===== src/rtl/wam_pkg.sv =====
// Shared constants and helpers for the whack-a-mole key matrix.
// Key numbering matches LEDR[8:0]: key = col*NUM_COLS + row.
package wam_pkg;

  localparam int NUM_ROWS = 3;
  localparam int NUM_COLS = 3;
  localparam int NUM_KEYS = 9;

  localparam logic [3:0] KEY_NONE = 4'hF;

  typedef logic [1:0] col_idx_t;

  function automatic logic [3:0] key_index(input logic [1:0] col, input logic [1:0] row);
    return 4'(col) * 4'(NUM_COLS) + 4'(row);
  endfunction

endpackage


===== src/rtl/keypad_debounce.sv =====
// Whole-frame debouncer and press-event generator for the 3x3 key matrix.
// Ports:
//   clk, reset        system clock, synchronous active-high reset
//   frame_valid       one-cycle strobe, frame holds a complete snapshot
//   frame[8:0]        raw key snapshot, bit i = key i seen pressed
//   keys_down[8:0]    debounced key state
//   key_event         one-cycle pulse on a newly debounced press
//   key_code[3:0]     lowest newly pressed key, held between events
//   key_multi         with key_event: more than one key newly pressed
module keypad_debounce
  import wam_pkg::*;
#(
  parameter int DEBOUNCE_FRAMES = 4
) (
  input  logic                clk,
  input  logic                reset,
  input  logic                frame_valid,
  input  logic [NUM_KEYS-1:0] frame,
  output logic [NUM_KEYS-1:0] keys_down,
  output logic                key_event,
  output logic [3:0]          key_code,
  output logic                key_multi
);

  localparam int CW = $clog2(DEBOUNCE_FRAMES + 1);
  localparam logic [CW-1:0] STABLE_MAX = CW'(DEBOUNCE_FRAMES);

  logic [NUM_KEYS-1:0] cand_q, cand_d;
  logic [CW-1:0]       stable_q, stable_d;
  logic [NUM_KEYS-1:0] down_q, down_d;
  logic                event_q, event_d;
  logic [3:0]          code_q, code_d;
  logic                multi_q, multi_d;

  logic [NUM_KEYS-1:0] new_keys;
  logic [3:0]          first_idx;

  always_comb begin
    cand_d    = cand_q;
    stable_d  = stable_q;
    down_d    = down_q;
    event_d   = 1'b0;
    code_d    = code_q;
    multi_d   = 1'b0;
    new_keys  = '0;
    first_idx = KEY_NONE;

    if (frame_valid) begin
      if (frame == cand_q) begin
        stable_d = (stable_q == STABLE_MAX) ? STABLE_MAX : stable_q + CW'(1);
      end else begin
        cand_d   = frame;
        stable_d = CW'(1);
      end
    end

    // Only rising bits count as presses; releases update keys_down silently.
    new_keys = cand_d & ~down_q;
    for (int i = NUM_KEYS - 1; i >= 0; i--) begin
      if (new_keys[i]) first_idx = 4'(i);
    end

    if (frame_valid && (stable_d == STABLE_MAX) && (cand_d != down_q)) begin
      down_d = cand_d;
      if (new_keys != '0) begin
        event_d = 1'b1;
        code_d  = first_idx;
        // x & (x-1) is nonzero exactly when more than one bit is set
        multi_d = |(new_keys & (new_keys - NUM_KEYS'(1)));
      end
    end
  end

  always_ff @(posedge clk) begin
    if (reset) begin
      cand_q   <= '0;
      stable_q <= '0;
      down_q   <= '0;
      event_q  <= 1'b0;
      code_q   <= KEY_NONE;
      multi_q  <= 1'b0;
    end else begin
      cand_q   <= cand_d;
      stable_q <= stable_d;
      down_q   <= down_d;
      event_q  <= event_d;
      code_q   <= code_d;
      multi_q  <= multi_d;
    end
  end

  assign keys_down = down_q;
  assign key_event = event_q;
  assign key_code  = code_q;
  assign key_multi = multi_q;

endmodule


===== src/rtl/keypad_scanner.sv =====
// Column-scanning front end of the 3x3 key matrix.
// Drives one column low at a time, samples the rows at the end of each
// column dwell, assembles a 9-bit frame and hands it to the debouncer.
// Ports:
//   clk, reset           system clock, synchronous active-high reset
//   key_matrix_row[2:0]  row lines, active-low
//   key_matrix_col[2:0]  column drive, active-low one-cold
//   keys_down[8:0]       debounced key state
//   key_event            one-cycle pulse on a newly debounced press
//   key_code[3:0]        index of the reported key
//   key_multi            more than one key newly pressed
module keypad_scanner
  import wam_pkg::*;
#(
  parameter int SCAN_TICKS      = 50_000,
  parameter int DEBOUNCE_FRAMES = 4
) (
  input  logic                clk,
  input  logic                reset,
  input  logic [NUM_ROWS-1:0] key_matrix_row,
  output logic [NUM_COLS-1:0] key_matrix_col,
  output logic [NUM_KEYS-1:0] keys_down,
  output logic                key_event,
  output logic [3:0]          key_code,
  output logic                key_multi
);

  localparam int TW = (SCAN_TICKS > 1) ? $clog2(SCAN_TICKS) : 1;
  localparam logic [TW-1:0] TICK_LAST = TW'(SCAN_TICKS - 1);
  localparam col_idx_t      COL_LAST  = col_idx_t'(NUM_COLS - 1);

  logic [TW-1:0]       tick_q, tick_d;
  col_idx_t            col_q, col_d;
  logic [NUM_KEYS-1:0] snap_q, snap_d;
  logic                frame_valid_q, frame_valid_d;
  logic                wrap;

  assign wrap = (tick_q == TICK_LAST);

  always_comb begin
    tick_d        = wrap ? '0 : tick_q + TW'(1);
    col_d         = col_q;
    snap_d        = snap_q;
    frame_valid_d = 1'b0;

    if (wrap) begin
      // Sampling at the very end of the dwell gives the rows time to settle.
      for (int r = 0; r < NUM_ROWS; r++) begin
        snap_d[key_index(col_q, 2'(r))] = ~key_matrix_row[r];
      end
      col_d         = (col_q == COL_LAST) ? '0 : col_q + 2'd1;
      frame_valid_d = (col_q == COL_LAST);
    end
  end

  always_ff @(posedge clk) begin
    if (reset) begin
      tick_q        <= '0;
      col_q         <= '0;
      snap_q        <= '0;
      frame_valid_q <= 1'b0;
    end else begin
      tick_q        <= tick_d;
      col_q         <= col_d;
      snap_q        <= snap_d;
      frame_valid_q <= frame_valid_d;
    end
  end

  assign key_matrix_col = ~(3'b001 << col_q);

  keypad_debounce #(
    .DEBOUNCE_FRAMES(DEBOUNCE_FRAMES)
  ) u_debounce (
    .clk        (clk),
    .reset      (reset),
    .frame_valid(frame_valid_q),
    .frame      (snap_q),
    .keys_down  (keys_down),
    .key_event  (key_event),
    .key_code   (key_code),
    .key_multi  (key_multi)
  );

endmodule

===== config.mk =====
export PLATFORM = asap7
export DESIGN_NAME = keypad_scanner
export DESIGN_NICKNAME = d
export VERILOG_FILES = /design/src/rtl/wam_pkg.sv /design/src/rtl/keypad_debounce.sv /design/src/rtl/keypad_scanner.sv
export SDC_FILE = /design/constraint.sdc
export NUM_CORES = 1
export LEC_CHECK = 0
export ABC_AREA = 1
export BUFFER_PORTS_ARGS = -buffer_cell BUFx2_ASAP7_75t_R
export CORE_ASPECT_RATIO = 1.5
export CORE_MARGIN = 1.2
export CORE_UTILIZATION = 61
export CORNER = WC
export DETAILED_ROUTE_END_ITERATION = 8
export HOLD_SLACK_MARGIN = 12.0
export PLACE_DENSITY_LB_ADDON = 0.1
export SLEW_MARGIN = 20
export SYNTH_ARGS = -nofsm -noshare
export SYNTH_HDL_FRONTEND = slang
export SYNTH_HIERARCHICAL = 1
export SYNTH_MINIMUM_KEEP_SIZE = 0
export SYNTH_SLANG_ARGS = --single-unit

===== constraint.sdc =====
# times in ps, capacitances in fF
create_clock -name clk -period 531 [get_ports clk]
set_input_delay 79.65 -clock clk [delete_from_list [all_inputs] [get_ports clk]]
set_output_delay 79.65 -clock clk [all_outputs]
set_load 2 [all_outputs]

* Word level (Yosys, flattened, before mapping) *
Index checks and enable logic that the tools add are counted.
W data, S select, Z words.

word-level totals
  input port bits = 5
  register bits = 55

operators by class
  order comparisons = 6
  $mul = 1
  eq/ne operators = 6
  reduce and logical (&&, ||, !) cells = 12
  bitwise gates (word level) = 10
  mux-type cells = 25
  $add $sub $neg = 6
  shift-type cells = 1

operator list
  operator                 number
  $mux W4                  8
  $bwmux W9                3
  $and A9 B9 Y9            2
  $mux W9                  2
  $add A16 B1 Y16 const B  1
  $eq A16 B16 Y1 const B   1
  $lt A4 B5 Y1 const B     3
  $demux W1 S4             3
  $ge A4 B1 Y1 const B     3
  $mux W3                  4
  $eq A9 B9 Y1             1
  $ne A9 B9 Y1             1
  $not A9 Y9               1
  $reduce_bool A9 Y1       1
  $reduce_or A9 Y1         1
  $sub A9 B1 Y9 const B    1
  $eq A3 B3 Y1 const B     2
  $not A1 Y1               6
  $reduce_or A2 Y1         3
  $logic_and A1 B1 Y1      5
  $add A4 B1 Y4 const B    1
  $add A4 B2 Y4 const B    1
  $mul A2 B2 Y4 const B    1
  $mux W1                  4
  other kinds (8)          8

* Depth between registers and ports, before layout *
Gate-level depths: netlist (run 1).

  depth after elaboration = 13
  gate-level depth with buffers = 12
  mapped depth without buffers = 11

* Modules after synthesis *
Netlist (run 1), hierarchy kept.

by module, submodules not included
  module           seq. area each (um^2)  area an instance (um^2)  instances  cells each
  keypad_debounce  7.873                  29.247                   1          228
  keypad_scanner   8.165                  23.284                   1          176

* Worst setup path before layout (run 1) *
No wires, ideal clock.

  kind = reg2reg
  start = register frame_valid_q
  end = register u_debounce.down_q[0] (netlist: u_debounce/keys_down[0])
  arrival = 427.5 ps
  cell stages (with the launch flop) = 13
  library setup time = 29.9 ps
  setup slack = 73.7 ps
  path through = DFFHQNx1 > INVx1 > BUFx6f > BUFx12f > AND2x2 > OAI21x1 > NAND2x2 > NOR3x2 > NAND3x2 > NOR2x2 > OAI21x1 > NAND2x1 > NOR2x2

between the ends
  word-level cells in the longest chain between the ends = 4

RTL lines
  element                           RTL line               source
  from (decl)                       keypad_scanner.sv:35   logic frame_valid_q, frame_valid_d;
  from (signal assigned)            keypad_scanner.sv:66   frame_valid_q <= frame_valid_d;
  $mux W3                           keypad_debounce.sv:48  if (frame_valid) begin
  $eq A3 B3 Y1                      keypad_debounce.sv:63  if (frame_valid && (stable_d == STABLE_MAX) && (cand_d != down_q)) begin
  $logic_and A1 B1 Y1 (2 in a row)  keypad_debounce.sv:63
  to (signal assigned)              keypad_debounce.sv:85  down_q <= down_d;
  to (decl)                         keypad_debounce.sv:30  logic [NUM_KEYS-1:0] down_q, down_d;

Parallel ways exist; a longest one is shown, timed or not.
A chain may end at the register's enable or synchronous reset.

* Final worst setup path (run 1) *
  start = register frame_valid_q
  end = register u_debounce.multi_q (netlist: u_debounce/key_multi)

between the ends
  word-level cells in the longest chain between the ends = 6

RTL lines
  element                                                RTL line               source
  branches (longest 6 deep; another with $sub A9 B1 Y9)  n/a
  to (signal assigned)                                   keypad_debounce.sv:88  multi_q <= multi_d;
  to (decl)                                              keypad_debounce.sv:33  logic multi_q, multi_d;

Parallel ways; which one is timed is not known.

==> flow_summary.ini, run 1 <==
[pwr]
ir_worst_vdd_v = 0.00154
p_leak_nw = 763
pwr_density_cell_nw_per_um2 = 2630
power_uw = 149

[logic_synthesis]
syn-num-nets = 409
synth.distinct_cells = 31
netlist_instances = 404
async_flop_share_pct = 0
netlist_area_um2 = 52.5
ys.flop_type = DFFHQNx1
avgSynthCellArea_um2 = 0.130
yosysSeqAreaShare_pct = 30.5
yosys_register_bits = 55
synth_warnings = 33

[run]
maxCapViolCount = 0

[floorplanning]
core-area_um2 = 83.1
die_area_um2 = 137
rows = 41
ios = 23
start_util_pct = 63.2
die_w_um = 9.98
fp.dieH_um = 13.8

[sta]
fin_setup_tns_ps = 0
fin_crit_ps = 506
slew_violations = 0
finalHoldViolCount = 0
setup_viol = 0
max_slew_margin_pct = 30.9
fin_crit_sh_pct = 95.2
max_freq_mhz = 1980
rsz0062_at_grt = no
tightest_slew_ps = 221
fin_skew_ps = 5.96

[worst_setup_path]
cp_max_fo = 17
slowest_delay_ps = 87
crit_path_start_kind = flip-flop
cp-end-kind = flip-flop
critPathArrivalTime_ps = 570
cp_cell_sequence = INVx2 -> BUFx6f -> AND2x2 -> OAI21x1 -> NAND2x2 -> NOR3x2 -> NAND3x2 -> INVx4 -> NOR2x2 -> NAND2x1 -> AOI21x1
worstPathRequired_ps = 595
slowest_stage = DFFHQNx1
crit_type = flip-flop to flip-flop

[clock_network]
cts_tree = built
cts-root-buf = BUFx4
htreeDepth = 2
numCtsBuffers = 5
cts_setup_buffers = 0
path_clk_slew_ps = 44
insertion_delay_ps = 86
numClockSinks = 55
clockBufferDepth = 2
postCtsHoldBufs = 0

[grt]
grt_max_degree = 19
grt_overflow = 0
grt_first_pass_wirelength_um = 1390
grtUsageTotal_pct = 7.73
grt_pass1_vias = 3067

[routing]
drt-vias-per-instance = 6.07
ant_nets = 0
route.detailed.drc = 0
drt_pass1_iterations = 4
drt_wl_total_um = 818
drt-initial-drc-count = 35
wl_per_cell_um = 1.60
wl_m3_um = 491
top_layer = M5
dr_wl_m4_um = 30
vias = 3108
m2_length_um = 276

[layout]
final_nets = 434
drive_gt1_share_pct = 27.0
diodes = 0
area_growth_pct = 7.49

[placed_design]
portBuffers = 22
dp_hpwl_um = 665
place_congestion = 0.590

[min_path]
min_path_type = input pin to flip-flop

[run_status]
outcome = completed
[state kept, by name, indices dropped and copies added (netlist names)]
| register | flops |
|---|---|
| tick_q | 16 |
| u_debounce/key_multi | 1 |
| u_debounce/key_code | 4 |
| u_debounce/cand_q | 9 |
| u_debounce/key_event | 1 |
| snap_q | 9 |
| u_debounce/keys_down | 9 |
| col_q | 2 |
| frame_valid_q | 1 |
| u_debounce/stable_q | 3 |
[layer usage]
metal | vias to the layer above | GRT usage, %
M1 | 1319 | -
M2 | 1684 | 14.0
M3 | 86 | 19.1
M4 | 19 | 1.63
M5 | 0 | 2.04
M6 | 0 | 0
M7 | - | 0
[cell usage in the layout (no fill, tap or decap)]
| cell type | n |
|---|---|
| INVx2 | 6 |
| AND4x1 | 2 |
| AND2x2 | 20 |
| XOR2x2 | 8 |
| NAND2x1 | 38 |
| AOI211x1 | 11 |
| NOR3x1 | 5 |
| NAND3x2 | 3 |
| NOR2x2 | 17 |
| DFFHQNx1 | 55 |
| AND3x1 | 8 |
| OA21x2 | 4 |
| INVx4 | 1 |
| MAJx2 | 1 |
| AOI21x1 | 23 |
| INVx1 | 63 |
| NOR2x1 | 38 |
| OAI21x1 | 46 |
| BUFx6f | 2 |
| XNOR2x2 | 7 |
| AND2x4 | 1 |
| OA22x2 | 1 |
| AO21x1 | 5 |
| NOR3x2 | 3 |
| BUFx4 | 5 |
| NAND2x2 | 5 |
| BUFx2 | 28 |
| NAND3x1 | 16 |
| OR3x1 | 3 |
| AOI22x1 | 1 |
| BUFx3 | 2 |
| INVx3 | 2 |
[worst paths after layout]
kind,to,slack (ps),from,cells after the start
worst min register to register,u_debounce/key_code[1],98,u_debounce/key_code[1],3
worst max register to register,u_debounce/key_multi,25,frame_valid_q,11
worst min-delay path,snap_q[0],52,key_matrix_row[0],4
worst max-delay path,u_debounce/key_multi,25,frame_valid_q,11
[metrics by stage]
| stage | instances | setup slack, ps | util (%) | instance area (um2) | hold WS, ps |
|---|---|---|---|---|---|
| finish | 512 | 25.3 | 68.0 | 56.5 | 52.0 |
| detailed placement | 503 | 28.0 | 66.9 | 55.6 | 99.2 |
| CTS | 511 | 23.1 | 67.8 | 56.3 | 50.7 |
| floorplan | 404 | 73.7 | - | 52.5 | 97.5 |
| global route | 512 | 3.10 | 68.0 | 56.5 | 50.1 |
| global placement | 503 | 36.1 | 66.9 | 55.6 | 98.0 |
[critical path: cells and delay by family, from the launching register on]
| kind | cells | cell delay, ps |
|---|---|---|
| and+or+nand+nor | 6 | 218 |
| buffers and inverters | 3 | 126 |
| DFF | 1 | 87 |
| AOI/OAI and AO/OA | 2 | 50 |
[cells by family (layout without fill, tap and decap cells)]
kind of cell / Yosys count / after routing / share of synthesized area [%]
compound gates: 91 / 91 / 21.1
buf+inv: 84 / 109 / 9.44
xor+xnor: 15 / 15 / 4.58
simple gates: 158 / 159 / 34.1
fa+ha+maj: 1 / 1 / 0.250
flops: 55 / 55 / 30.5
[Yosys cell counts, types with 6 or more instances]
master	number	area [um2]
OAI21x1	46	5.37
AND2x2	20	1.75
DFFHQNx1	55	16.0
NOR2x2	16	2.33
AOI211x1	11	1.92
XOR2x2	8	1.28
NAND3x1	16	2.57
INVx1	64	2.80
XNOR2x2	7	1.12
NOR2x1	38	3.32
AOI21x1	23	2.68
AND3x1	8	0.700
NAND2x1	38	3.32
BUFx2	6	0.437
[report_power, final]
| part | internal [mW] | switching, mW |
|---|---|---|
| combinational | 0.00119 | 0.00361 |
| sequential | 0.0961 | 0.000522 |
| clock | 0.0161 | 0.0303 |
| total | 0.113 | 0.0344 |
[layout make-up]
class,instances,area [um2]
clock buffers,6,0.583
clock inverters,2,0.146
fillers,491,26.6
inverters,70,3.19
multi-input cells,266,31.7
flip-flops and latches,55,16.0
well taps,82,2.39
repair buffers,31,2.43
[timing repair]
item	in CTS	in global routing
endpoints found under the hold margin	0	0
resized for setup	0	2
setup endpoints to repair	0	7
Power figures use the tool's default switching activity.
==> run 2, diff against run 1 <==
--- a/config.mk
+++ b/config.mk
@@ -6,7 +6,7 @@
 export NUM_CORES = 1
 export LEC_CHECK = 0
 export ABC_AREA = 1
-export BUFFER_PORTS_ARGS = -buffer_cell BUFx2_ASAP7_75t_R
+export BUFFER_PORTS_ARGS = -buffer_cell BUFx3_ASAP7_75t_R
 export CORE_ASPECT_RATIO = 1.5
 export CORE_MARGIN = 1.2
 export CORE_UTILIZATION = 61
==> flow_summary.ini, run 2 (synthesis gave the netlist of run 1 again) <==
[worst_setup_path]
critPathArrivalTime_ps = 561
cp-end-kind = flip-flop
crit_type = flip-flop to flip-flop
slowest_delay_ps = 88
slowest_stage = DFFHQNx1
cp_cell_sequence = INVx2 -> BUFx6f -> NAND2x1 -> INVx1 -> OAI21x1 -> NAND2x2 -> NOR3x2 -> NAND3x2 -> NOR2x2 -> OAI21x1 -> NAND2x1 -> NOR2x2
worstPathBufferInverterCount = 3
worstPathRequired_ps = 597
crit_path_start_kind = flip-flop
cp_max_fo = 12
crit_family = simple AND/OR/NAND/NOR gates

[routing]
ant_nets = 0
route.detailed.drc = 0
drt-initial-drc-count = 7
drt-vias-per-instance = 5.89
drt_wl_total_um = 822
vias = 3034
drt_pass1_iterations = 4
wl_per_cell_um = 1.60

[sta]
fin_crit_sh_pct = 93.2
max_freq_mhz = 2020
max_slew_margin_pct = 29.4
fin_setup_tns_ps = 0
slew_violations = 0
rsz0062_at_grt = no
fin_crit_ps = 495
setup_viol = 0
fin_skew_ps = 6.83
finalHoldViolCount = 0
tightest_slew_ps = 226

[floorplanning]
start_util_pct = 63.2
core-area_um2 = 83.1
die_w_um = 9.98
rows = 41
die_area_um2 = 137
fp.dieH_um = 13.8
ios = 23

[grt]
grt_pass1_vias = 3109
grtUsageTotal_pct = 7.85
grt_first_pass_wirelength_um = 1400
grt_overflow = 0
grt_max_degree = 19

[layout]
final_area_um2 = 57.9
area_growth_pct = 10.3
final_common_cell = INVx1
largest_register_ffs = 16
drive_gt1_share_pct = 27.5
diodes = 0
regMostFlops = tick_q
mostFrequentLayoutCells = 63 x INVx1, 55 x DFFHQNx1, 46 x OAI21x1, 38 x NOR2x1, 38 x NAND2x1
final_nets = 437

[clock_network]
cts_setup_buffers = 0
cts-root-buf = BUFx4
clockBufferDepth = 2
htreeDepth = 2
numCtsBuffers = 5
numClockSinks = 55
path_clk_slew_ps = 47
postCtsHoldBufs = 0
ctsResizeCount = 0
insertion_delay_ps = 88
cts_tree = built

[run]
maxCapViolCount = 0

[pwr]
power_uw = 184
p_leak_nw = 815
ir_worst_vdd_v = 0.00143
pwr_density_cell_nw_per_um2 = 3170

[run_status]
outcome = completed

[placed_design]
placed_area_um2 = 56.3
dp_hpwl_um = 669
portBuffers = 22
place_congestion = 0.583

[min_path]
min_path_type = input pin to flip-flop
[run 2: final cells by class]
class	count	area, um2
multi-input combinational	265	31.5
fill	430	25.2
sequential	55	16.0
inverter	70	3.19
timing repair buffer	35	3.18
tap	82	2.39
clock buffer	8	1.59
[run 2: worst register-to-register path: stages (launching register included)]
cell      delay (ps)
DFFHQNx1          88
INVx2             33
BUFx6f            44
NAND2x1           25
INVx1             20
OAI21x1           29
NAND2x2           40
NOR3x2            32
NAND3x2           40
NOR2x2            51
OAI21x1           30
NAND2x1           24
NOR2x2            17
[run 2: path summary, 6_finish.rpt]
check | startpoint | end | slack [ps] | cells past startpoint
max | frame_valid_q | u_debounce/keys_down[0] | 36 | 12
min | reset | snap_q[2] | 32 | 2
max reg2reg | frame_valid_q | u_debounce/keys_down[0] | 36 | 12
min reg2reg | u_debounce/key_code[1] | u_debounce/key_code[1] | 100 | 3
[run 2: routing by layer]
layer,up-vias,GRT usage [%],wire length [um]
M2,1617,13.6,271
M6,0,0,0
M4,22,1.69,27
M7,-,0,0
M3,70,19.7,498
M5,0,2.22,24
M1,1325,-,-
[run 2: power breakdown]
part / internal [mW] / switching (mW)
combinational: 0.00133 / 0.00368
sequential: 0.0961 / 0.000525
clock: 0.0491 / 0.0321
total: 0.146 / 0.0363
[run 2: stage by stage]
step	hold slack, ps	setup WS (ps)	utilization, %	std cells
floorplan	97.5	73.7	-	404
global placement	99.0	49.2	67.8	507
detailed placement	99.6	44.3	67.8	507
CTS	30.2	37.0	69.7	515
global route	29.7	10.8	69.7	515
finish	32.2	35.9	69.7	515
==> run 3, diff against run 2 <==
--- a/config.mk
+++ b/config.mk
@@ -9,9 +9,10 @@
 export BUFFER_PORTS_ARGS = -buffer_cell BUFx3_ASAP7_75t_R
 export CORE_ASPECT_RATIO = 1.5
 export CORE_MARGIN = 1.2
-export CORE_UTILIZATION = 61
+export CORE_UTILIZATION = 55
 export CORNER = WC
 export DETAILED_ROUTE_END_ITERATION = 8
+export GPL_TIMING_DRIVEN = 0
 export HOLD_SLACK_MARGIN = 12.0
 export PLACE_DENSITY_LB_ADDON = 0.1
 export SLEW_MARGIN = 20
==> flow_summary.ini, run 3 (synthesis gave the netlist of run 1 again) <==
[clock_network]
htreeDepth = 2
numClockSinks = 55
cts_setup_buffers = 0
path_clk_slew_ps = 45
numCtsBuffers = 5
cts_tree = built
cts-root-buf = BUFx4
insertion_delay_ps = 86
postCtsHoldBufs = 0
ctsResizeCount = 0
clockBufferDepth = 2

[sta]
slew_violations = 0
setup_viol = 0
max_slew_margin_pct = 67.5
finalHoldViolCount = 0
fin_crit_ps = 503
fin_skew_ps = 6.32
fin_setup_tns_ps = 0
fin_crit_sh_pct = 94.8
rsz0062_at_grt = no
max_freq_mhz = 1990
whs_ps = 23.2
tightest_slew_ps = 104

[grt]
grtUsageTotal_pct = 7.36
grt_overflow = 0
grt_pass1_vias = 3060
grt_first_pass_wirelength_um = 1430
grt_max_degree = 16

[layout]
area_growth_pct = 9.91
mostFrequentLayoutCells = 64 x INVx1, 55 x DFFHQNx1, 46 x OAI21x1, 38 x NOR2x1, 38 x NAND2x1
diodes = 0
final_nets = 437
fillerInstances = 520
regMostFlops = tick_q
final_util_pct = 63.1
drive_gt1_share_pct = 27.3
final_common_cell = INVx1
largest_register_ffs = 16

[pwr]
p_leak_nw = 814
comb_power_share_pct = 4.1
clkPwrFrac_pct = 33.2
ir_worst_vdd_v = 0.00144
p_sw_share_pct = 21.5
p_switching_uw = 33.2
p_int_uw = 120
pwr_density_cell_nw_per_um2 = 2670
pwr-share-seq_pct = 62.7
power_uw = 154

[routing]
drt_pass1_iterations = 4
vias = 3154
route.detailed.drc = 0
wl_per_cell_um = 1.61
drt-initial-drc-count = 36
drt_wl_total_um = 837
ant_nets = 0
drt-vias-per-instance = 6.08

[worst_setup_path]
cp-end-kind = flip-flop
crit_path_start_kind = flip-flop
worstPathRequired_ps = 596
cp_max_fo = 10
critPathArrivalTime_ps = 568
crit_type = flip-flop to flip-flop

[floorplanning]
ios = 23
start_util_pct = 57.4
core-area_um2 = 91.5
die_w_um = 10.4
rows = 43
fp.dieH_um = 14.4
die_area_um2 = 149

[min_path]
min_path_type = input pin to flip-flop

[run]
maxCapViolCount = 0

[run_status]
outcome = completed

[placed_design]
portBuffers = 21
place_congestion = 0.570
dp_hpwl_um = 693
[run 3: path summary, 6_finish.rpt]
kind | cells past startpoint | slack, ps | end | start
worst min register to register | 3 | 99 | u_debounce/key_code[2] | u_debounce/key_code[2]
worst max register to register | 12 | 28 | u_debounce/keys_down[2] | frame_valid_q
worst max-delay path | 12 | 28 | u_debounce/keys_down[2] | frame_valid_q
worst min-delay path | 2 | 23 | u_debounce/stable_q[1] | reset
[run 3: area by class of cell]
type | count | area (um2) | share of cell area (%)
clock buffer | 8 | 0.860 | 1.49
buffer | 14 | 1.78 | 3.08
timing repair buffer | 21 | 1.84 | 3.18
sequential | 55 | 16.0 | 27.8
inverter | 70 | 3.18 | 5.51
multi-input combinational | 265 | 31.5 | 54.6
tap | 86 | 2.51 | 4.34
[run 3: layer usage]
metal  share of wire, %  up-vias  GRT usage [%]  wire length (um)
M6                    0        0              0                 0
M7                    0        -              0                 0
M5                  3.9        0           2.64                33
M4                  2.4       28           1.39                20
M3                   61       78           17.9               507
M2                   33     1724           13.2               276
M1                    -     1324              -                 -
[run 3: per-stage QoR]
step                      cell area, um2  std cells  setup WS (ps)
after CTS                           57.7        519           33.7
after detailed placement            56.9        511           38.1
after global placement              56.9        511           40.1
final                               57.7        519           27.8
after floorplan                     52.5        404           73.7
after global routing                57.7        519           13.5
[run 3: worst max-delay path, cell delays in order (launching register included)]
cell and delay [ps]:
DFFHQNx1 81, INVx1 21, BUFx6f 34, BUFx12f 31, NAND2x1 17, OAI21x1 26, AND2x2 60, NOR2x2 33
NAND3x2 48, NOR2x2 53, OAI21x1 31, NAND2x1 25, NOR2x2 16
[run 3: power by group through the flow]
stage / combinational [mW] / sequential, mW / clock [mW]
2_1_floorplan: 0.00527 / 0.101 / 0
3_3_place_gp: 0.00633 / 0.101 / 0
3_5_place_dp: 0.00635 / 0.101 / 0
4_1_cts: 0.00637 / 0.0968 / 0.0528
5_1_grt: 0.00658 / 0.0968 / 0.0553
6_report: 0.00633 / 0.0968 / 0.0512
